This run uses the IHP SG13G2 PDK with a modified .lib file. The gates' delay, capacitance and power values were changed, so the results differ from those of the original IHP SG13G2. The other PDK files (.lef, .gds, wire RC) are unchanged.

$ cat src/rtl/regfile_mp.sv
// Multi-read-port register file with valid/ready write port and hardware clear engine.
// Latency: reads are combinational; writes land at the accepting posedge; clear takes NUM_REGS cycles.
// Backpressure: wr_ready low while the clear engine runs (reset, clear_req); writer holds its request.
//
// Ports:
//   clk, rst_n             clock (posedge) and asynchronous active-low reset
//   rd_addr / rd_data      NUM_READ_PORTS packed read ports, port i at [i*W +: W]
//   wr_valid/wr_ready      write handshake, with wr_addr / wr_data
//   clear_req              request a full zeroing pass
//   busy / clear_done      engine active / one-cycle pulse after the last register is zeroed
// Optional feature: define REGFILE_BYPASS_EN to forward an in-flight write to matching read ports
// in the same cycle; otherwise reads return the pre-write value until after the posedge.

module regfile_mp #(
  parameter int DATA_WIDTH     = 16,
  parameter int ADDR_BITS      = 3,
  parameter int NUM_READ_PORTS = 2,
  parameter int ZERO_REG       = 1
) (
  input  logic                                 clk,
  input  logic                                 rst_n,
  input  logic [NUM_READ_PORTS*ADDR_BITS-1:0]  rd_addr,
  output logic [NUM_READ_PORTS*DATA_WIDTH-1:0] rd_data,
  input  logic                                 wr_valid,
  output logic                                 wr_ready,
  input  logic [ADDR_BITS-1:0]                 wr_addr,
  input  logic [DATA_WIDTH-1:0]                wr_data,
  input  logic                                 clear_req,
  output logic                                 busy,
  output logic                                 clear_done
);

  localparam int NUM_REGS = 2 ** ADDR_BITS;
  localparam logic [ADDR_BITS-1:0] LAST_REG = ADDR_BITS'(NUM_REGS - 1);

  typedef enum logic {
    S_CLEAR = 1'b0,
    S_READY = 1'b1
  } state_t;

  state_t                r_state;
  logic [ADDR_BITS-1:0]  r_clr_ptr;
  logic                  r_clear_done;
  logic [DATA_WIDTH-1:0] r_mem [NUM_REGS];

  logic w_busy;
  logic w_wr_fire;
  logic w_wr_keep;

  assign w_busy     = (r_state == S_CLEAR);
  assign busy       = w_busy;
  assign wr_ready   = (r_state == S_READY);
  assign clear_done = r_clear_done;
  assign w_wr_fire  = wr_valid && wr_ready;
  // Writes to register 0 complete the handshake but are dropped when it is hardwired.
  assign w_wr_keep  = w_wr_fire && !((ZERO_REG != 0) && (wr_addr == '0));

  // Clear engine. A clear_req mid-clear restarts the sweep from 0 and suppresses clear_done.
  always_ff @(posedge clk or negedge rst_n) begin
    if (!rst_n) begin
      r_state      <= S_CLEAR;
      r_clr_ptr    <= '0;
      r_clear_done <= 1'b0;
    end else begin
      r_clear_done <= 1'b0;
      case (r_state)
        S_CLEAR: begin
          if (clear_req) begin
            r_clr_ptr <= '0;
          end else begin
            // Wraps LAST_REG -> 0 naturally on exit.
            r_clr_ptr <= r_clr_ptr + 1'b1;
            if (r_clr_ptr == LAST_REG) begin
              r_state      <= S_READY;
              r_clear_done <= 1'b1;
            end
          end
        end
        default: begin
          if (clear_req) begin
            r_state   <= S_CLEAR;
            r_clr_ptr <= '0;
          end
        end
      endcase
    end
  end

  // Storage has no reset so it maps onto RAM; rst_n only gates the write enables
  // so a write in flight when reset asserts is dropped.
  always_ff @(posedge clk) begin
    if (rst_n) begin
      if (w_busy) begin
        r_mem[r_clr_ptr] <= '0;
      end else if (w_wr_keep) begin
        r_mem[wr_addr] <= wr_data;
      end
    end
  end

  for (genvar gi = 0; gi < NUM_READ_PORTS; gi++) begin : g_rd
    logic [ADDR_BITS-1:0]  w_addr;
    logic [DATA_WIDTH-1:0] w_dat;

    assign w_addr = rd_addr[gi*ADDR_BITS +: ADDR_BITS];

    always_comb begin
      w_dat = r_mem[w_addr];
      if ((ZERO_REG != 0) && (w_addr == '0)) begin
        w_dat = '0;
      end
`ifdef REGFILE_BYPASS_EN
      else if (w_wr_fire && (wr_addr == w_addr)) begin
        w_dat = wr_data;
      end
`endif
      // Array contents are undefined until the first sweep finishes, so hide them while busy.
      if (w_busy) begin
        w_dat = '0;
      end
    end

    assign rd_data[gi*DATA_WIDTH +: DATA_WIDTH] = w_dat;
  end

endmodule

$ cat config.mk
export PLATFORM = ihp-sg13g2
export DESIGN_NAME = regfile_mp
export DESIGN_NICKNAME = d
export VERILOG_FILES = /design/src/rtl/regfile_mp.sv
export SDC_FILE = /design/constraint.sdc
export NUM_CORES = 1
export LEC_CHECK = 0
export BUFFER_PORTS_ARGS = -buffer_cell sg13g2_buf_4
export CORE_ASPECT_RATIO = 1.25
export CORE_MARGIN = 25
export CORE_UTILIZATION = 60
export DETAILED_ROUTE_END_ITERATION = 10
export GPL_TIMING_DRIVEN = 0
export LIB_FILES = /design/modified/sg13g2_stdcell_typ_1p20V_25C.lib
export PLACE_DENSITY_LB_ADDON = 0.08
export SETUP_SLACK_MARGIN = 0.05
export SLEW_MARGIN = 10
export SYNTH_ARGS = -nofsm -noshare
export SYNTH_HDL_FRONTEND = slang
export SYNTH_SLANG_ARGS = --single-unit
$ cat constraint.sdc
create_clock -name clk -period 3.5 [get_ports clk]
set_clock_uncertainty 0.2 [all_clocks]
set_input_delay 0.35 -clock clk [delete_from_list [all_inputs] [get_ports clk]]
set_output_delay 0.35 -clock clk [all_outputs]
set_load 0.005 [all_outputs]
$ cat ihp-sg13g2_excerpts/config.mk
# Excerpt of ihp-sg13g2/config.mk
# The design's config.mk overrides what is set with ?=.
export DONT_USE_CELLS += \
sg13g2_lgcp_1 \
sg13g2_sighold \
sg13g2_slgcp_1 \
sg13g2_dfrbp_2
export CORE_MARGIN ?= 17.5
export PLACE_DENSITY ?= 0.65
export MIN_ROUTING_LAYER    ?= Metal2
export MAX_ROUTING_LAYER    ?= Metal5
$ cat ihp-sg13g2_excerpts/tech.lef
# Excerpt of ihp-sg13g2/lef/sg13g2_tech.lef
LAYER Metal2
  TYPE ROUTING ;
  DIRECTION VERTICAL ;
  PITCH 0.48 ;
  WIDTH 0.20 ;
END Metal2
LAYER Metal3
  TYPE ROUTING ;
  DIRECTION HORIZONTAL ;
  PITCH 0.42 ;
  WIDTH 0.20 ;
END Metal3
LAYER Metal4
  TYPE ROUTING ;
  DIRECTION VERTICAL ;
  PITCH 0.48 ;
  WIDTH 0.20 ;
END Metal4
LAYER Metal5
  TYPE ROUTING ;
  DIRECTION HORIZONTAL ;
  PITCH 0.42 ;
  WIDTH 0.20 ;
END Metal5
# Excerpt of ihp-sg13g2/lef/sg13g2_stdcell.lef
SITE CoreSite
  CLASS CORE ;
  SIZE 0.48 BY 3.78 ;
END CoreSite
$ cat ihp-sg13g2_excerpts/setRC.tcl
# Excerpt of ihp-sg13g2/setRC.tcl
# Resistance in kohm and capacitance in pF, per um of wire. Final timing uses extracted values instead.
set_layer_rc -layer Metal2 -resistance 2.53519E-03 -capacitance 1.69121E-04
set_layer_rc -layer Metal3 -resistance 1.54329E-03 -capacitance 1.82832E-04
set_layer_rc -layer Metal4 -resistance 6.31424E-04 -capacitance 1.66454E-04
set_layer_rc -layer Metal5 -resistance 6.84051E-04 -capacitance 8.57431E-05
set_wire_rc -signal -resistance 2.07259E-03 -capacitance 1.73072E-04
set_wire_rc -clock -resistance 2.48603E-03 -capacitance 1.44812E-04
$ cat ihp-sg13g2_excerpts/modified/cells.lib
/* modified .lib: these are not the original PDK's values */
/* Excerpt of the modified library that the flow read. Cells: for some kinds of gate, the type with
   the most total area after synthesis (run 1). Some cells of the worst setup path after synthesis
   (run 1) are included. Some of that path's arcs have their delay table, with only the index points
   near the path's slews and loads. Of an arc's conditions, only those that set its delay on the
   path are kept. Further tables are examples, with their first few index points only. Other cells,
   attributes and tables are omitted. */
/* /design/modified/sg13g2_stdcell_typ_1p20V_25C.lib (modified) */
library (sg13g2_stdcell_typ_1p20V_25C) {
  delay_model : table_lookup;
  capacitive_load_unit (1,pf);
  leakage_power_unit : "1pW";
  time_unit : "1ns";
  voltage_unit : "1V";
  nom_voltage : 1.2;
  power_lut_template (POWER_7x7ds1) {
    variable_1 : input_transition_time;
    variable_2 : total_output_net_capacitance;
  }
  lu_table_template (TIMING_DELAY_7x7ds1) {
    variable_1 : input_net_transition;
    variable_2 : total_output_net_capacitance;
  }
  power_lut_template (passive_POWER_7x1ds1) {
    variable_1 : input_transition_time;
  }
  cell (sg13g2_a221oi_1) {
    area : 14.5152;
    cell_leakage_power : 93.135;
    pin (Y) {
      direction : "output";
      function : "!((A1*A2)+(B1*B2)+C1)";
      max_capacitance : 0.3;
      timing () {
        related_pin : "C1";
        timing_sense : negative_unate;
        timing_type : combinational;
        when : "(!A1 * !A2 * B1 * !B2)";
        cell_rise (TIMING_DELAY_7x7ds1) {
          index_1 ("0.0186, 0.0966");
          index_2 ("0.001, 0.0234, 0.039");
          values ( \
            "0.0803027, 0.300808, 0.45104", \
            "0.117788, 0.343438, 0.494327" \
          );
        }
      }
    }
    pin (A1) {
      direction : "input";
      capacitance : 0.00237324;
    }
    pin (A2) {
      direction : "input";
      capacitance : 0.00240198;
    }
    pin (B1) {
      direction : "input";
      capacitance : 0.00233962;
    }
    pin (B2) {
      direction : "input";
      capacitance : 0.00241647;
    }
    pin (C1) {
      direction : "input";
      capacitance : 0.00228472;
    }
  }
  cell (sg13g2_a22oi_1) {
    area : 10.8486;
    pin (Y) {
      direction : "output";
      function : "!((A1*A2)+(B1*B2))";
      max_capacitance : 0.3;
      timing () {
        related_pin : "B1";
        timing_sense : negative_unate;
        timing_type : combinational;
        when : "(A1 * !A2)";
        cell_fall (TIMING_DELAY_7x7ds1) {
          index_1 ("0.0186, 0.0966");
          index_2 ("0.001, 0.0234");
          values ( \
            "0.0518621, 0.17493", \
            "0.0858975, 0.224103" \
          );
        }
      }
    }
    pin (A1) {
      direction : "input";
      capacitance : 0.00248289;
    }
    pin (A2) {
      direction : "input";
      capacitance : 0.00247655;
    }
    pin (B1) {
      direction : "input";
      capacitance : 0.0024303;
    }
    pin (B2) {
      direction : "input";
      capacitance : 0.00241231;
    }
  }
  cell (sg13g2_and3_2) {
    area : 12.7008;
    pin (X) {
      direction : "output";
      function : "(A*B*C)";
      max_capacitance : 0.6;
      timing () {
        related_pin : "C";
        timing_sense : positive_unate;
        timing_type : combinational;
        cell_rise (TIMING_DELAY_7x7ds1) {
          index_1 ("0.0186, 0.0966");
          index_2 ("0.001, 0.0468");
          values ( \
            "0.183766, 0.314464", \
            "0.227899, 0.359003" \
          );
        }
      }
    }
    pin (A) {
      direction : "input";
      capacitance : 0.00217129;
    }
    pin (B) {
      direction : "input";
      capacitance : 0.00214537;
    }
    pin (C) {
      direction : "input";
      capacitance : 0.00214866;
    }
  }
  cell (sg13g2_and4_1) {
    area : 14.5152;
    cell_leakage_power : 91.1454;
    pin (X) {
      direction : "output";
      function : "(A*B*C*D)";
      max_capacitance : 0.3;
    }
    pin (A) {
      direction : "input";
      capacitance : 0.0020143;
    }
    pin (B) {
      direction : "input";
      capacitance : 0.00212142;
    }
    pin (C) {
      direction : "input";
      capacitance : 0.00211751;
    }
    pin (D) {
      direction : "input";
      capacitance : 0.00212428;
    }
  }
  cell (sg13g2_buf_1) {
    area : 7.2576;
    cell_leakage_power : 93.7694;
    pin (X) {
      direction : "output";
      function : "A";
      max_capacitance : 0.3;
    }
    pin (A) {
      direction : "input";
      capacitance : 0.00217285;
    }
  }
  cell (sg13g2_buf_16) {
    area : 45.36;
    pin (X) {
      direction : "output";
      function : "A";
      max_capacitance : 4.8;
      timing () {
        related_pin : "A";
        timing_sense : positive_unate;
        timing_type : combinational;
        cell_rise (TIMING_DELAY_7x7ds1) {
          index_1 ("0.0186, 0.0966");
          index_2 ("0.001, 0.3744, 0.624");
          values ( \
            "0.103544, 0.240393, 0.321906", \
            "0.173179, 0.312236, 0.393576" \
          );
        }
      }
    }
    pin (A) {
      direction : "input";
      capacitance : 0.0163679;
    }
  }
  cell (sg13g2_buf_4) {
    area : 14.5152;
    pin (X) {
      direction : "output";
      function : "A";
      max_capacitance : 1.2;
      timing () {
        related_pin : "A";
        timing_sense : positive_unate;
        timing_type : combinational;
        cell_fall (TIMING_DELAY_7x7ds1) {
          index_1 ("0.0186, 0.0966");
          index_2 ("0.001, 0.0936, 0.156");
          values ( \
            "0.115523, 0.234295, 0.299809", \
            "0.184713, 0.305352, 0.371156" \
          );
        }
      }
    }
    pin (A) {
      direction : "input";
      capacitance : 0.00355406;
    }
  }
  cell (sg13g2_buf_8) {
    area : 23.5872;
    pin (X) {
      direction : "output";
      function : "A";
      max_capacitance : 2.4;
      timing () {
        related_pin : "A";
        timing_sense : positive_unate;
        timing_type : combinational;
        cell_rise (TIMING_DELAY_7x7ds1) {
          index_1 ("0.0186, 0.0966, 0.174, 0.3294");
          index_2 ("0.001, 0.1872");
          values ( \
            "0.10336, 0.238115", \
            "0.173305, 0.310236", \
            "0.218811, 0.359374", \
            "0.284611, 0.433431" \
          );
        }
      }
    }
    pin (A) {
      direction : "input";
      capacitance : 0.00822315;
    }
  }
  cell (sg13g2_dfrbpq_1) {
    area : 48.9888;
    cell_leakage_power : 209.312;
    pin (Q) {
      direction : "output";
      function : "IQ";
      max_capacitance : 0.3;
      timing () {
        related_pin : "CLK";
        timing_sense : non_unate;
        timing_type : rising_edge;
        cell_rise (TIMING_DELAY_7x7ds1) {
          index_1 ("0.0186, 0.0966");
          index_2 ("0.001, 0.0234");
          values ( \
            "0.254789, 0.361136", \
            "0.316029, 0.423314" \
          );
        }
      }
    }
    pin (CLK) {
      direction : "input";
      capacitance : 0.00307434;
      internal_power () {
        rise_power (passive_POWER_7x1ds1) {
          index_1 ("0.0186, 0.0966");
          values ( \
            "0.0100526, 0.00970106" \
          );
        }
      }
    }
    pin (D) {
      direction : "input";
      capacitance : 0.00157578;
    }
    pin (RESET_B) {
      direction : "input";
      capacitance : 0.00564619;
    }
    ff (IQ,IQN) {
      clear : "RESET_B'";
      clocked_on : "CLK";
      next_state : "D";
    }
  }
  cell (sg13g2_inv_1) {
    area : 5.4432;
    cell_leakage_power : 30.2415;
    pin (Y) {
      direction : "output";
      function : "!(A)";
      max_capacitance : 0.3;
      timing () {
        related_pin : "A";
        timing_sense : negative_unate;
        timing_type : combinational;
        cell_rise (TIMING_DELAY_7x7ds1) {
          index_1 ("0.0186, 0.0966");
          index_2 ("0.001, 0.0234, 0.039");
          values ( \
            "0.0205647, 0.0848969, 0.128137", \
            "0.0398334, 0.127379, 0.172342" \
          );
        }
      }
    }
    pin (A) {
      direction : "input";
      capacitance : 0.00301082;
    }
  }
  cell (sg13g2_mux4_1) {
    area : 38.1024;
    cell_leakage_power : 353.381;
    pin (X) {
      direction : "output";
      function : "(A0*(!S0*!S1))+(A1*(S0*!S1))+(A2*(!S0*S1))+(A3*(S0*S1))";
      max_capacitance : 0.3;
      timing () {
        related_pin : "A0";
        timing_sense : positive_unate;
        timing_type : combinational;
        cell_rise (TIMING_DELAY_7x7ds1) {
          index_1 ("0.0186, 0.0966");
          index_2 ("0.001, 0.0234");
          values ( \
            "0.170491, 0.269297", \
            "0.211353, 0.310326" \
          );
        }
      }
      internal_power () {
        related_pin : "S1";
        rise_power (POWER_7x7ds1) {
          index_1 ("0.0186, 0.0966");
          index_2 ("0.001, 0.0234");
          values ( \
            "0.00922122, 0.00959223", \
            "0.00958504, 0.0100344" \
          );
        }
      }
    }
    pin (A0) {
      direction : "input";
      capacitance : 0.00345018;
    }
    pin (A1) {
      direction : "input";
      capacitance : 0.00342208;
    }
    pin (A2) {
      direction : "input";
      capacitance : 0.0034485;
    }
    pin (A3) {
      direction : "input";
      capacitance : 0.00352508;
    }
    pin (S0) {
      direction : "input";
      capacitance : 0.0102285;
    }
    pin (S1) {
      direction : "input";
      capacitance : 0.00622238;
    }
  }
  cell (sg13g2_nand2_1) {
    area : 7.2576;
    cell_leakage_power : 47.1224;
    pin (Y) {
      direction : "output";
      function : "!(A*B)";
      max_capacitance : 0.3;
      timing () {
        related_pin : "A";
        timing_sense : negative_unate;
        timing_type : combinational;
        cell_rise (TIMING_DELAY_7x7ds1) {
          index_1 ("0.0186, 0.0966, 0.174");
          index_2 ("0.001, 0.0234, 0.039");
          values ( \
            "0.0322596, 0.123342, 0.184736", \
            "0.062062, 0.183908, 0.247493", \
            "0.0769346, 0.231897, 0.303076" \
          );
        }
      }
    }
    pin (A) {
      direction : "input";
      capacitance : 0.00256848;
    }
    pin (B) {
      direction : "input";
      capacitance : 0.00265053;
    }
  }
  cell (sg13g2_nor2_1) {
    area : 7.2576;
    cell_leakage_power : 48.0956;
    pin (Y) {
      direction : "output";
      function : "!(A+B)";
      max_capacitance : 0.3;
      timing () {
        related_pin : "A";
        timing_sense : negative_unate;
        timing_type : combinational;
        cell_rise (TIMING_DELAY_7x7ds1) {
          index_1 ("0.0186, 0.0966, 0.174");
          index_2 ("0.001, 0.0234");
          values ( \
            "0.0453037, 0.18675", \
            "0.0708594, 0.220363", \
            "0.0847454, 0.249692" \
          );
        }
      }
    }
    pin (A) {
      direction : "input";
      capacitance : 0.00307109;
    }
    pin (B) {
      direction : "input";
      capacitance : 0.00294825;
    }
  }
  cell (sg13g2_o21ai_1) {
    area : 9.072;
    cell_leakage_power : 72.1848;
    pin (Y) {
      direction : "output";
      function : "!((A1+A2)*B1)";
      max_capacitance : 0.3;
      timing () {
        related_pin : "A2";
        timing_sense : negative_unate;
        timing_type : combinational;
        cell_fall (TIMING_DELAY_7x7ds1) {
          index_1 ("0.0186, 0.0966");
          index_2 ("0.001, 0.0234, 0.039");
          values ( \
            "0.0479733, 0.163081, 0.241389", \
            "0.07633, 0.205864, 0.285184" \
          );
        }
      }
      internal_power () {
        related_pin : "B1";
        rise_power (POWER_7x7ds1) {
          index_1 ("0.0186, 0.0966");
          index_2 ("0.001, 0.0234");
          values ( \
            "0.00289992, 0.00377931", \
            "0.0026373, 0.00337515" \
          );
        }
      }
    }
    pin (A1) {
      direction : "input";
      capacitance : 0.00273096;
    }
    pin (A2) {
      direction : "input";
      capacitance : 0.00270589;
    }
    pin (B1) {
      direction : "input";
      capacitance : 0.0025998;
    }
  }
  cell (sg13g2_or2_1) {
    area : 9.072;
    cell_leakage_power : 83.8734;
    pin (X) {
      direction : "output";
      function : "(A+B)";
      max_capacitance : 0.3;
      timing () {
        related_pin : "A";
        timing_sense : positive_unate;
        timing_type : combinational;
        cell_rise (TIMING_DELAY_7x7ds1) {
          index_1 ("0.0186, 0.0966, 0.174");
          index_2 ("0.001, 0.0234");
          values ( \
            "0.0772224, 0.167607", \
            "0.128137, 0.219238", \
            "0.160971, 0.253264" \
          );
        }
      }
    }
    pin (A) {
      direction : "input";
      capacitance : 0.00207375;
    }
    pin (B) {
      direction : "input";
      capacitance : 0.00192958;
    }
  }
  cell (sg13g2_tiehi) {
    area : 7.2576;
    cell_leakage_power : 26.7104;
    pin (L_HI) {
      direction : "output";
      function : "1";
    }
  }
  cell (sg13g2_xnor2_1) {
    area : 14.5152;
    cell_leakage_power : 99.3312;
    pin (Y) {
      direction : "output";
      function : "!(A^B)";
      max_capacitance : 0.3;
      timing () {
        related_pin : "A";
        timing_sense : non_unate;
        timing_type : combinational;
        cell_rise (TIMING_DELAY_7x7ds1) {
          index_1 ("0.0186, 0.0966");
          index_2 ("0.001, 0.0234, 0.039");
          values ( \
            "0.069083, 0.236747, 0.350961", \
            "0.104061, 0.2776, 0.392276" \
          );
        }
      }
    }
    pin (A) {
      direction : "input";
      capacitance : 0.00652128;
    }
    pin (B) {
      direction : "input";
      capacitance : 0.00590244;
    }
  }
}
(results with the modified .lib)
Word level (Yosys, flattened, before mapping) --
Memories as Yosys holds them, arrays and structs flattened. Cells that the tools add are included.
Operators by class: $add $sub $neg 1, equal/unequal tests 2, multiplexer cells 22, reductions and logical operators 7, bitwise logic cells 1
Operators by type and width (count):
- 2-to-1 mux 16 bit | 5
- OR reduction 16 bit | 1
- 2-to-1 mux 1 bit | 13
- 2-to-1 mux 3 bit | 4
- logical NOT 3 bit | 3
- adder 3 x 1 -> 3 bit, second input constant | 1
- == test 3 bit, second input constant | 1
- logical AND 1 bit | 2
- != test 2 bit, second input constant | 1
- logical NOT 1 bit | 1
- NOT 1 bit | 1
Word-level totals: output and inout bits 35, memories 1, memory bits (writable) 128, bits in registers 5, word-level logic and storage cells 37, bits of input ports 29
Memories:
- r_mem | depth 8, bits a word 16, rd ports 2, clocked after memory_dff 0, wr ports 1, RTL line 44 | logic [DATA_WIDTH-1:0] r_mem [NUM_REGS];

Longest topological paths before layout --
Gate-level depths: netlist (run 1).
word-level depth 9, mapped depth 9, mapped depth without buffers 4

Worst setup path after synthesis (run 1) --
Ideal clock, no wire load.
path kind in2reg, start input rst_n, end memory r_mem[1][13], path buffers 5, arrival 1.765 ns, slack 1.331 ns, data required time 3.096 ns, cell stages on the path 9, setup time 0.204 ns, cells stage by stage buf_8 -> and3_2 -> buf_8 -> a22oi_1 -> buf_4 -> a221oi_1 -> buf_8 -> buf_16 -> o21ai_1
Between the ends: cells in the longest elaborated chain, start to end 4, elaborated cells on any way between the ends 8, classes of those cells mux (7); reduce/logical (1)
Ends and longest elaborated chain:
- start, declared | RTL line 21 | input logic rst_n,
- 2-to-1 mux 1 bit | RTL line 92 | if (rst_n) begin
- 2-to-1 mux 1 bit (implied by the code) | RTL line 96 | r_mem[wr_addr] <= wr_data;
- OR reduction 16 bit (no line)
- 2-to-1 mux 16 bit (no line), or another cell as far along
- end, declared | RTL line 44
Several ways; a longest one is shown, not always the timed one.

Worst setup path in the final report (run 1) --
start input rd_addr[4], end output rd_data[19]
Between the ends: cells in the longest elaborated chain, start to end 3, elaborated cells on any way between the ends 4, classes of those cells mux (2); reduce/logical (1); memory (1)
Ends and longest elaborated chain:
- start, declared | RTL line 22 | input logic [NUM_READ_PORTS*ADDR_BITS-1:0] rd_addr,
- memory (8 x 16 bit) or logical NOT 3 bit (tied branches)
- 2-to-1 mux 16 bit (*) | RTL line 109 | if ((ZERO_REG != 0) && (w_addr == '0)) begin
- 2-to-1 mux 16 bit (*) | RTL line 118 | if (w_busy) begin
- end, declared | RTL line 23 | output logic [NUM_READ_PORTS*DATA_WIDTH-1:0] rd_data,
Every way passes the cells marked *; elsewhere a longest branch is shown, timed or not.

The excerpt's cells in the synthesized netlist (run 1) --
Instances and area:
- dfrbpq_1 | count 117, area 5731.7 µm²
- o21ai_1 | count 163, area 1478.7 µm²
- mux4_1 | count 32, area 1219.3 µm²
- nand2_1 | count 133, area 965.3 µm²
- inv_1 | count 102, area 555.2 µm²
- buf_1 | count 45, area 326.6 µm²
- buf_8 | count 13, area 306.6 µm²
- a221oi_1 | count 17, area 246.8 µm²
- a22oi_1 | count 18, area 195.3 µm²
- nor2_1 | count 24, area 174.2 µm²
- buf_4 | count 7, area 101.6 µm²
- buf_16 | count 1, area 45.4 µm²
- and4_1 | count 2, area 29.0 µm²
- or2_1 | count 2, area 18.1 µm²
- xnor2_1 | count 1, area 14.5 µm²
- and3_2 | count 1, area 12.7 µm²
- tiehi | count 1, area 7.3 µm²
- types not in the excerpt (15) | count 108, area 1046.9 µm²
- all cells | count 787, area 12475.1 µm²

Worst setup path after synthesis (run 1), arc by arc --
Ideal clock, no wire load.
Launch: path kind in2reg, arrival at the input port 0.3500 ns
Arcs:
- buf_8 | arc A to X, edge in and out rise to rise, input transition 0.0000 ns, fanout 7, load capacitance 0.0174 pF, cell delay 0.0985 ns
- and3_2 | arc C to X, edge in and out rise to rise, input transition 0.0396 ns, fanout 2, load capacitance 0.0106 pF, cell delay 0.2229 ns
- buf_8 | arc A to X, edge in and out rise to rise, input transition 0.0748 ns, fanout 10, load capacitance 0.0252 pF, cell delay 0.1715 ns
- a22oi_1 | arc B1 to Y, edge in and out rise to fall, input transition 0.0528 ns, fanout 1, load capacitance 0.0034 pF, cell delay 0.0807 ns
- buf_4 | arc A to X, edge in and out fall to fall, input transition 0.0720 ns, fanout 4, load capacitance 0.0154 pF, cell delay 0.1816 ns
- a221oi_1 | arc C1 to Y, edge in and out fall to rise, input transition 0.0529 ns, fanout 1, load capacitance 0.0084 pF, cell delay 0.1700 ns
- buf_8 | arc A to X, edge in and out rise to rise, input transition 0.2288 ns, fanout 7, load capacitance 0.0338 pF, cell delay 0.2673 ns
- buf_16 | arc A to X, edge in and out rise to rise, input transition 0.0731 ns, fanout 10, load capacitance 0.0286 pF, cell delay 0.1625 ns
- o21ai_1 | arc A2 to Y, edge in and out rise to fall, input transition 0.0437 ns, fanout 1, load capacitance 0.0016 pF, cell delay 0.0602 ns
At the end point: arrival 1.7652 ns, data required time 3.0963 ns, slack 1.3311 ns

(results with the modified .lib)
==> flow_summary_export.csv, run 1 <==
group,metric,value,unit
synthesis,synth_cell_type_count,32,
global_routing,grt_max_degree,17,
power,switching_share,18.9,%
worst_setup_path,path_max_fanout,8,
timing,tns,0,ns
routing,routed_wl,33900,um
global_routing,use_metal3,17.3,%
hold_path,holdPathEnd,"r_mem[3][0]$_DFFE_PP_",
clock_tree,cts_buffer_depth,3,
hold_path,min_path_type,"input port to flop",
run_status,outcome,"finished with violations",
synthesis,netlist.area_leader.share,45.9,%
die,rows,42,
power,power,0.00536,W
timing,whs,0.102,ns
power,p_sw,0.00101,W
hold_path,hold_path.startpoint,"wr_addr[1]",
power,ir_worst_vdd,7.83,mV
die,num_io_pins,64,
synthesis,synthFlopType,"dfrbpq_1",
placed_design,port_buffers,39,
worst_setup_path,r2r-start,"wr_ready$_DFF_PN0_",
worst_setup_path,crit_type,"input port to output port",
layout,multi_input_area,5260,um2
power,pwr-share-clk,47.0,%
routing,post_drt_wl_per_cell,31.8,um
placed_design,dpl_cell_area,14200,um2
die,die_h,211,um
timing,hold_violations,0,
power,power.leakage,226,nW
die,die-area,37800,um2
worst_setup_path,rrSetupSlack,0.35,ns
layout,synthToLayoutAreaGrowth,29.7,%
power,power_density,331,nW/um2
job,timing.max_cap.violations,0,
worst_setup_path,critPathRequiredTime,2.95,ns
timing,fin_crit_sh,94.2,%
synthesis,avgSynthCellArea,15.9,um2
die,die_x,179,um
power,power_frac_comb,12.6,%
layout,final_net_count,1086,
global_routing,use_metal2,31.1,%
timing,period_needed,3.30,ns
power,p_seq_share,40.4,%
layout,fin_area,16200,um2
clock_tree,clk_latency,0.76,ns
global_routing,gr-max-usage-layer,"Metal2",
placed_design,hpwl,25300,um
timing,tightest_slew,0.696,ns
timing,slew_headroom,72.2,%
global_routing,grtUsageTotal,12.1,%
hold_path,min_path_cells,5,
clock_tree,cts_sinks,117,
global_routing,overflow,0,
timing,drv_slew,0,
die,core,20300,um2
clock_tree,htree_levels,5,
global_routing,grt_pass1_wl,49900,um
clock_tree,cts-root-buf,"buf_8",
layout,fillCellCount,798,
clock_tree,cts_tree,"built",
synthesis,ys_top_cells_by_area,"dfrbpq_1 46%, o21ai_1 12%, mux4_1 9.8%",
timing,finalSetupViolations,0,
layout,seq_area,5730,um2
worst_setup_path,startpoint_type,"input port",
die,taps,0,
power,p_int,0.00435,W
synthesis,yosysSeqAreaShare,45.9,%
synthesis,yosys.area.top_type,"dfrbpq_1",
die,start_util,61.3,%
clock_tree,clk_pin_slew,0.05,ns
routing,num_vias,7021,
worst_setup_path,worstReg2RegEnd,"r_mem[5][11]$_DFFE_PP_",
routing,vias_per_cell,6.59,
worst_setup_path,reg2reg_depth,9,
global_routing,antenna_found_initial,0,
worst_setup_path,cp.arrival,2.75,ns
worst_setup_path,crit_path_end_kind,"output port",
timing,fmax,303,MHz
routing,ant_nets,0,
placed_design,place.gp.congestion,0.575,
synthesis,yosysWarnings,1,
clock_tree,cts_buffers,49,
layout,antennaDiodeCount,0,
routing,drt_iter0_markers,819,
synthesis,syn-cell-area,12500,um2
synthesis,ys_ff_latch,117,
placed_design,dp_slack,-0.609,ns
synthesis,synth_cells,787,
routing,first_pass_iters,4,
run_status,failed_checks,"max-fanout violations",
timing,grt_setup_unrepaired,"no",
layout,drive_gt1_share,13.6,%
clock_tree,postCtsSetupBuffers,0,
timing,drv_fanout,1,
routing,drc_errors,0,
timing,worst_slack,0.202,ns
global_routing,use_metal4,1.57,%
global_routing,grt_pass1_vias,6631,
==> power groups by stage <==
stage               Clock [W]  Sequential [W]  Combinational, W
CTS                   0.00251         0.00216          0.000661
global placement            0         0.00217          0.000593
global route          0.00258         0.00218          0.000721
detailed placement          0         0.00218          0.000632
finish                0.00252         0.00217          0.000675
floorplan                   0         0.00212          0.000497
==> worst max-delay path by stage <==
stage | end | from
global placement | rd_data[3] | rd_addr[1]
floorplan | r_mem[1][13]$_DFFE_PP_ | rst_n
detailed placement | rd_data[3] | rd_addr[1]
finish | rd_data[19] | rd_addr[4]
CTS | rd_data[13] | wr_ready$_DFF_PN0_
global route | rd_data[21] | rd_addr[4]
==> routing by layer <==
metal,up-vias,routed length [um]
Metal3,514,13700
Metal4,29,3880
Metal2,3248,16200
Metal1,3230,-
Metal5,-,218
==> cell usage in the layout (no fill, tap or decap), types with 3 or more instances in the layout <==
master and n:
inv_1 112, a22oi_1 18, tiehi 112, nand3_1 38, dfrbpq_1 116, buf_8 49, nor2b_1 4, buf_16 17
nor2_1 24, dlygate4sd3_1 21, buf_1 83, nand2_1 133, o21ai_1 163, mux4_1 32, a21oi_2 3, buf_4 48
a221oi_1 17, nor3_1 17, a21oi_1 18, buf_2 21
==> worst max-delay path, stage by stage <==
cell	delay, ns
buf_2	0.14
buf_4	0.27
buf_4	0.39
buf_2	0.29
buf_1	0.39
nand2_1	0.16
o21ai_1	0.10
a221oi_1	0.15
nor3_1	0.21
buf_4	0.29
==> final cells by class <==
class,instances,share of cell area [%]
clock inverters,11,0.370
multi-input cells,485,32.5
clock buffers,49,9.30
plain buffers,82,5.73
inverters,102,3.44
tie cells,112,5.02
repair buffers,108,8.21
flip-flops and latches,117,35.4
==> synthesized netlist by cell type, types with 3 or more instances <==
library cell / number
inv_1: 102
buf_1: 45
dfrbpq_1: 117
nor2_1: 24
a221oi_1: 17
nor2b_1: 4
a21oi_1: 18
buf_2: 16
buf_8: 13
a22oi_1: 18
mux4_1: 32
nor3_1: 17
buf_4: 7
a21oi_2: 3
o21ai_1: 163
nand3_1: 38
nand2_1: 133
==> kinds of logic (layout without fill, tap and decap cells) <==
kind of cell,Yosys count,count (layout),share of synthesized area [%]
and+or+nand+nor,231,231,15.0
other,1,112,0.0582
buffers and inverters,184,352,11.9
DFF,117,117,45.9
AOI/OAI and AO/OA,220,220,17.2
muxes,32,32,9.77
xor gates and xnor gates,2,2,0.233
==> timing repair <==
item	in CTS	in global routing
hold buffers	21	0
gates resized for setup	11	8
endpoints found under the hold margin	121	0
endpoints found under the setup margin	30	21
==> per-stage QoR <==
step	std cells	utilization (%)
floorplan	898	-
global placement	937	68.1
detailed placement	985	69.8
CTS	1066	79.3
global route	1066	79.5
finish	1066	79.5
==> registers in the layout (all words and copies together) (netlist names) <==
register and flops:
r_mem 112, r_clr_ptr 3, clear_done 1, wr_ready 1
No activity file was read; power rests on OpenSTA's default activity.
==> inputs of run 2 (changes only) <==
--- a/config.mk
+++ b/config.mk
@@ -5,10 +5,12 @@
 export SDC_FILE = /design/constraint.sdc
 export NUM_CORES = 1
 export LEC_CHECK = 0
+export ABC_AREA = 1
 export BUFFER_PORTS_ARGS = -buffer_cell sg13g2_buf_4
 export CORE_ASPECT_RATIO = 1.25
 export CORE_MARGIN = 25
 export CORE_UTILIZATION = 60
+export CTS_BUF_LIST = sg13g2_buf_16
 export DETAILED_ROUTE_END_ITERATION = 10
 export GPL_TIMING_DRIVEN = 0
 export LIB_FILES = /design/modified/sg13g2_stdcell_typ_1p20V_25C.lib
(results with the modified .lib)
==> flow_summary_export.csv, run 2 <==
group,metric,value,unit
worst_setup_path,startpoint_type,"input port",
die,num_io_pins,64,
run_status,outcome,"finished with violations",
global_routing,grt_pass1_wl,56800,um
placed_design,dpl_cell_area,15500,um2
synthesis,avgSynthCellArea,13.3,um2
worst_setup_path,path_cells,"buf_2 -> inv_1 -> buf_1 -> nand2_2 -> buf_2 -> buf_1 -> o21ai_1 -> a21oi_1 -> nor3_1 -> buf_4",
hold_path,min_path_type,"input port to flop",
clock_tree,postCtsSetupBuffers,0,
power,switching_share,19.5,%
die,start_util,61.8,%
layout,synthToLayoutAreaGrowth,33.5,%
routing,num_vias,8115,
worst_setup_path,r2r-start,"wr_ready$_DFF_PN0_",
clock_tree,cts_buffers,49,
layout,stdcell_count,1304,
power,pwr-share-clk,52.7,%
worst_setup_path,worst-path-buf-inv,6,
timing,worst_slack,0.200,ns
synthesis,synth_cells,1006,
die,rows,43,
layout,final_common_cell,"nor2_1",
hold_path,hold_path.startpoint,"wr_addr[1]",
hold_path,min_path_cells,7,
global_routing,grtUsageTotal,12.7,%
clock_tree,cts_buffer_depth,3,
layout,largest_reg_flops,112,
routing,wl_metal3,15500,um
power,power_density,379,nW/um2
timing,grt_setup_unrepaired,"no",
worst_setup_path,crit_type,"input port to output port",
timing,whs,0.227,ns
power,p_sw,0.00132,W
clock_tree,clk_latency,0.58,ns
die,taps,0,
routing,top_layer_used,"Metal5",
routing,first_pass_iters,5,
layout,fillCellCount,895,
job,timing.max_cap.violations,0,
global_routing,overflow,0,
power,p_seq_share,34.8,%
worst_setup_path,worstReg2RegEnd,"r_mem[5][14]$_DFFE_PP_",
placed_design,place.gp.congestion,0.572,
worst_setup_path,rrSetupSlack,0.37,ns
power,power_frac_comb,12.5,%
worst_setup_path,path_max_fanout,8,
timing,fmax,303,MHz
power,power.leakage,229,nW
hold_path,holdPathEnd,"r_mem[6][15]$_DFFE_PP_",
routing,post_drt_wl_per_cell,28.4,um
synthesis,ys_top_cells_by_count,"288 x nor2_1, 117 x dfrbpq_1, 113 x nor3_1",
synthesis,syn-cell-area,13400,um2
placed_design,dp_slack,-0.0241,ns
worst_setup_path,critPathRequiredTime,2.95,ns
worst_setup_path,cp.arrival,2.75,ns
clock_tree,htree_levels,5,
routing,routed_wl,37100,um
layout,antennaDiodeCount,0,
synthesis,synth_most_common_cell,"nor2_1",
layout,drive_gt1_share,14.3,%
synthesis,ys_top_cells_by_area,"dfrbpq_1 43%, nor2_1 16%, nor3_1 7.7%",
synthesis,ys_ff_latch,117,
layout,fin_area,17800,um2
die,die_x,183,um
global_routing,grt_max_degree,17,
clock_tree,cts-root-buf,"buf_16",
routing,wl_metal2,16700,um
die,die_h,217,um
worst_setup_path,critPathMaxStageDelay,0.37,ns
placed_design,hpwl,28400,um
layout,final_net_count,1324,
timing,drv_slew,0,
timing,finalSetupViolations,0,
synthesis,yosysSeqAreaShare,42.9,%
timing,slew_headroom,79.5,%
placed_design,post-place-cells,1242,
global_routing,grt_pass1_vias,7918,
die,core,21600,um2
placed_design,port_buffers,59,
timing,fin_crit_sh,94.3,%
layout,layout_common_cells,"288 x nor2_1, 117 x dfrbpq_1, 113 x nor3_1, 112 x tiehi, 107 x buf_1",
clock_tree,cts_sinks,117,
timing,period_needed,3.30,ns
worst_setup_path,reg2reg_depth,12,
global_routing,antenna_found_initial,0,
worst_setup_path,cp_slowest_cell,"buf_1",
worst_setup_path,cp_top_family,"buffers and inverters",
synthesis,synth_cell_type_count,25,
power,p_int,0.00544,W
synthesis,synthFlopType,"dfrbpq_1",
routing,drt_iter0_markers,847,
timing,tightest_slew,0.515,ns
run_status,failed_checks,"max-fanout violations",
power,ir_worst_vdd,4.93,mV
timing,hold_violations,0,
clock_tree,cts_tree,"built",
routing,wl_metal4,4570,um
power,power,0.00676,W
timing,drv_fanout,1,
layout,top_regs,"r_mem: 112 flops, r_clr_ptr: 3 flops",
routing,ant_nets,0,
clock_tree,clk_pin_slew,0.04,ns
routing,vias_per_cell,6.22,
layout,top_register,"r_mem",
routing,drc_errors,0,
synthesis,yosys.area.top_type,"dfrbpq_1",
synthesis,netlist.area_leader.share,42.9,%
worst_setup_path,crit_path_end_kind,"output port",
synthesis,yosysWarnings,1,
die,die-area,39800,um2
run 2: final cells by class:
class,instances,area [um2],share of cell area [%]
buffer,89,971,5.45
clock buffer,49,2220,12.5
clock inverter,11,59.9,0.336
inverter,85,470,2.64
multi-input combinational,714,6180,34.7
sequential,117,5730,32.2
tie,112,813,4.56
timing repair buffer,127,1380,7.74
run 2: stage by stage:
stage	setup TNS, ns	utilization (%)
after CTS	0	82.4
after global placement	0	69.5
after floorplan	0	-
after global routing	0	82.5
final	0	82.5
after detailed placement	-0.0274	71.7
run 2: timing repair:
item                                    in CTS  in global routing
hold buffers                                 2                  0
gates resized for setup                      1                  6
pin swaps                                    0                  0
endpoints found under the setup margin       6                 47
hold endpoints to repair                    10                  0
run 2: power by group through the flow:
stage	Combinational (W)	Clock, W	Sequential [W]
finish	0.000846	0.00356	0.00235
CTS	0.000826	0.00356	0.00235
floorplan	0.000599	0	0.00229
global placement	0.000755	0	0.00236
global route	0.000934	0.00363	0.00239
detailed placement	0.000807	0	0.00237
run 2: worst register-to-register path, delay by kind of cell, from the launching register on:
kind	cells	stage delay, ns
buf+inv	6	1.55
flops	1	0.33
simple gates	5	0.65
compound gates	1	0.18
run 2: metal layers:
| layer | GRT usage (%) | up-vias |
|---|---|---|
| Metal3 | 19.4 | 579 |
| Metal1 | - | 3853 |
| Metal4 | 1.60 | 50 |
| Metal2 | 31.2 | 3633 |
| Metal5 | 0 | - |
run 2: cells by family after synthesis:
group | Yosys count | synth area share [%]
compound gates | 189 | 13.9
buf+inv | 174 | 10.8
flops | 117 | 42.9
mux | 11 | 1.49
other cells | 1 | 0.0544
simple gates | 514 | 30.8
run 2: worst max path at each step:
stage	startpoint	to	slack, ns	cells past startpoint
after global routing	rd_addr[1]	rd_data[0]	0.06	12
after global placement	rd_addr[4]	rd_data[30]	0.71	8
after detailed placement	rd_addr[3]	rd_data[30]	-0.02	9
final	rd_addr[4]	rd_data[30]	0.20	10
after CTS	wr_ready$_DFF_PN0_	r_mem[1][14]$_DFFE_PP_	0.09	12
after floorplan	wr_ready$_DFF_PN0_	r_mem[4][10]$_DFFE_PP_	1.38	11
==> inputs of run 3 (changes only) <==
--- a/config.mk
+++ b/config.mk
@@ -14,9 +14,8 @@
 export DETAILED_ROUTE_END_ITERATION = 10
 export GPL_TIMING_DRIVEN = 0
 export LIB_FILES = /design/modified/sg13g2_stdcell_typ_1p20V_25C.lib
-export PLACE_DENSITY_LB_ADDON = 0.08
+export PLACE_DENSITY = 0.82
 export SETUP_SLACK_MARGIN = 0.05
-export SLEW_MARGIN = 10
 export SYNTH_ARGS = -nofsm -noshare
 export SYNTH_HDL_FRONTEND = slang
 export SYNTH_SLANG_ARGS = --single-unit
(results with the modified .lib)
==> flow_summary_export.csv, run 3 (synthesis gave the netlist of run 2 again) <==
group,metric,value,unit
die,start_util,61.8,%
timing,worst_slack,0.189,ns
worst_setup_path,cp.arrival,2.76,ns
layout,fin_area,17800,um2
clock_tree,clk_pin_slew,0.04,ns
die,rows,43,
routing,first_pass_iters,5,
die,die_h,217,um
worst_setup_path,path_cells,"buf_2 -> inv_1 -> buf_1 -> nand2_2 -> buf_2 -> buf_1 -> o21ai_1 -> a21oi_1 -> nor3_1 -> buf_4",
die,die_x,183,um
worst_setup_path,cp_slowest_cell,"buf_1",
clock_tree,postCtsSetupBuffers,0,
power,power,0.00677,W
global_routing,grt_pass1_vias,7899,
routing,wl_metal2,17500,um
timing,slew_headroom,80.3,%
clock_tree,clk_latency,0.59,ns
placed_design,hpwl,28700,um
clock_tree,cts-root-buf,"buf_16",
timing,finalSetupViolations,0,
layout,top_regs,"r_mem: 112 flops, r_clr_ptr: 3 flops",
worst_setup_path,critPathMaxStageDelay,0.36,ns
timing,period_needed,3.31,ns
timing,hold_violations,0,
clock_tree,cts_tree,"built",
worst_setup_path,crit_path_end_kind,"output port",
timing,fin_crit_sh,94.6,%
layout,drive_gt1_share,14.3,%
layout,synthToLayoutAreaGrowth,33.5,%
timing,grt_setup_unrepaired,"no",
clock_tree,cts_buffer_depth,3,
routing,drt_iter0_markers,885,
global_routing,grtUsageTotal,13.1,%
timing,fmax,302,MHz
placed_design,port_buffers,59,
layout,final_common_cell,"nor2_1",
routing,post_drt_wl_per_cell,29.7,um
worst_setup_path,crit_type,"input port to output port",
worst_setup_path,startpoint_type,"input port",
layout,largest_reg_flops,112,
global_routing,grt_max_degree,17,
run_status,outcome,"finished with violations",
routing,wl_metal4,5050,um
run_status,failed_checks,"max-fanout violations",
clock_tree,cts_sinks,117,
timing,drv_fanout,1,
power,ir_worst_vdd,6.38,mV
power,power.leakage,233,nW
layout,top_register,"r_mem",
global_routing,overflow,0,
power,power_density,380,nW/um2
routing,ant_nets,0,
routing,vias_per_cell,6.36,
layout,antennaDiodeCount,0,
timing,tightest_slew,0.495,ns
routing,routed_wl,38800,um
placed_design,dpl_cell_area,15500,um2
global_routing,antenna_found_initial,0,
layout,fillCellCount,860,
die,num_io_pins,64,
layout,layout_common_cells,"288 x nor2_1, 117 x dfrbpq_1, 113 x nor3_1, 112 x tiehi, 107 x buf_1",
timing,whs,0.236,ns
die,core,21600,um2
hold_path,min_path_type,"input port to flop",
die,taps,0,
routing,wl_metal3,16000,um
worst_setup_path,worst-path-buf-inv,6,
job,timing.max_cap.violations,0,
worst_setup_path,critPathRequiredTime,2.95,ns
clock_tree,cts_buffers,49,
placed_design,dp_slack,-0.0500,ns
worst_setup_path,path_max_fanout,8,
routing,drc_errors,0,
global_routing,grt_pass1_wl,58100,um
worst_setup_path,cp_top_family,"buffers and inverters",
layout,final_net_count,1324,
routing,num_vias,8299,
timing,drv_slew,0,
clock_tree,htree_levels,5,
placed_design,place.gp.congestion,0.581,
die,die-area,39800,um2
[run 3: layout make-up]
class	count	area [um2]	area share, %
Buffer	89	971	5.45
Clock inverter	11	59.9	0.336
Tie cell	112	813	4.56
Multi-Input combinational cell	714	6180	34.7
Timing Repair Buffer	127	1380	7.74
Inverter	85	470	2.64
Clock buffer	49	2220	12.5
Sequential cell	117	5730	32.2
[run 3: worst paths after layout]
kind                                            start                        to  slack, ns  cells after the start
worst max-delay path                       rd_addr[4]               rd_data[29]       0.19                     10
worst min-delay path                       wr_data[4]     r_mem[7][4]$_DFFE_PP_       0.24                      5
worst max register to register     wr_ready$_DFF_PN0_    r_mem[1][12]$_DFFE_PP_       0.26                     12
worst min register to register  r_mem[3][4]$_DFFE_PP_     r_mem[3][4]$_DFFE_PP_       0.25                      2
max in group asynchronous                       rst_n  r_clr_ptr[2]$_DFFE_PN0P_       2.18                      2
min in group asynchronous                       rst_n        wr_ready$_DFF_PN0_       0.88                      2
[run 3: repair_timing]
item                                   4_1_cts  5_1_grt
setup endpoints to repair                    7       44
endpoints found under the hold margin       10        0
gates cloned                                 0        0
hold buffers                                 2        0
resized for setup                            1        6
[run 3: tightest hold or removal path: stages]
cell and delay (ns):
buf_4 0.10, nor2b_1 0.07, buf_2 0.27, nor2_1 0.11, nor2_1 0.06
[run 3: through the flow]
stage | util (%) | instances | setup TNS [ns]
floorplan | - | 1117 | 0
CTS | 82.4 | 1304 | 0
detailed placement | 71.7 | 1242 | -0.116
global route | 82.5 | 1304 | 0
finish | 82.5 | 1304 | 0
global placement | 69.5 | 1176 | 0
[run 3: per-layer routing]
layer / part of all wire [%] / up-vias / GRT usage (%)
Metal1: - / 3860 / -
Metal2: 45 / 3704 / 32.3
Metal3: 41 / 705 / 19.3
Metal4: 13 / 30 / 2.17
Metal5: 0.42 / - / 0
[run 3: power by group]
group          switching [W]  internal [W]
sequential          0.000198       0.00215
clock               0.000670       0.00289
combinational       0.000458      0.000403
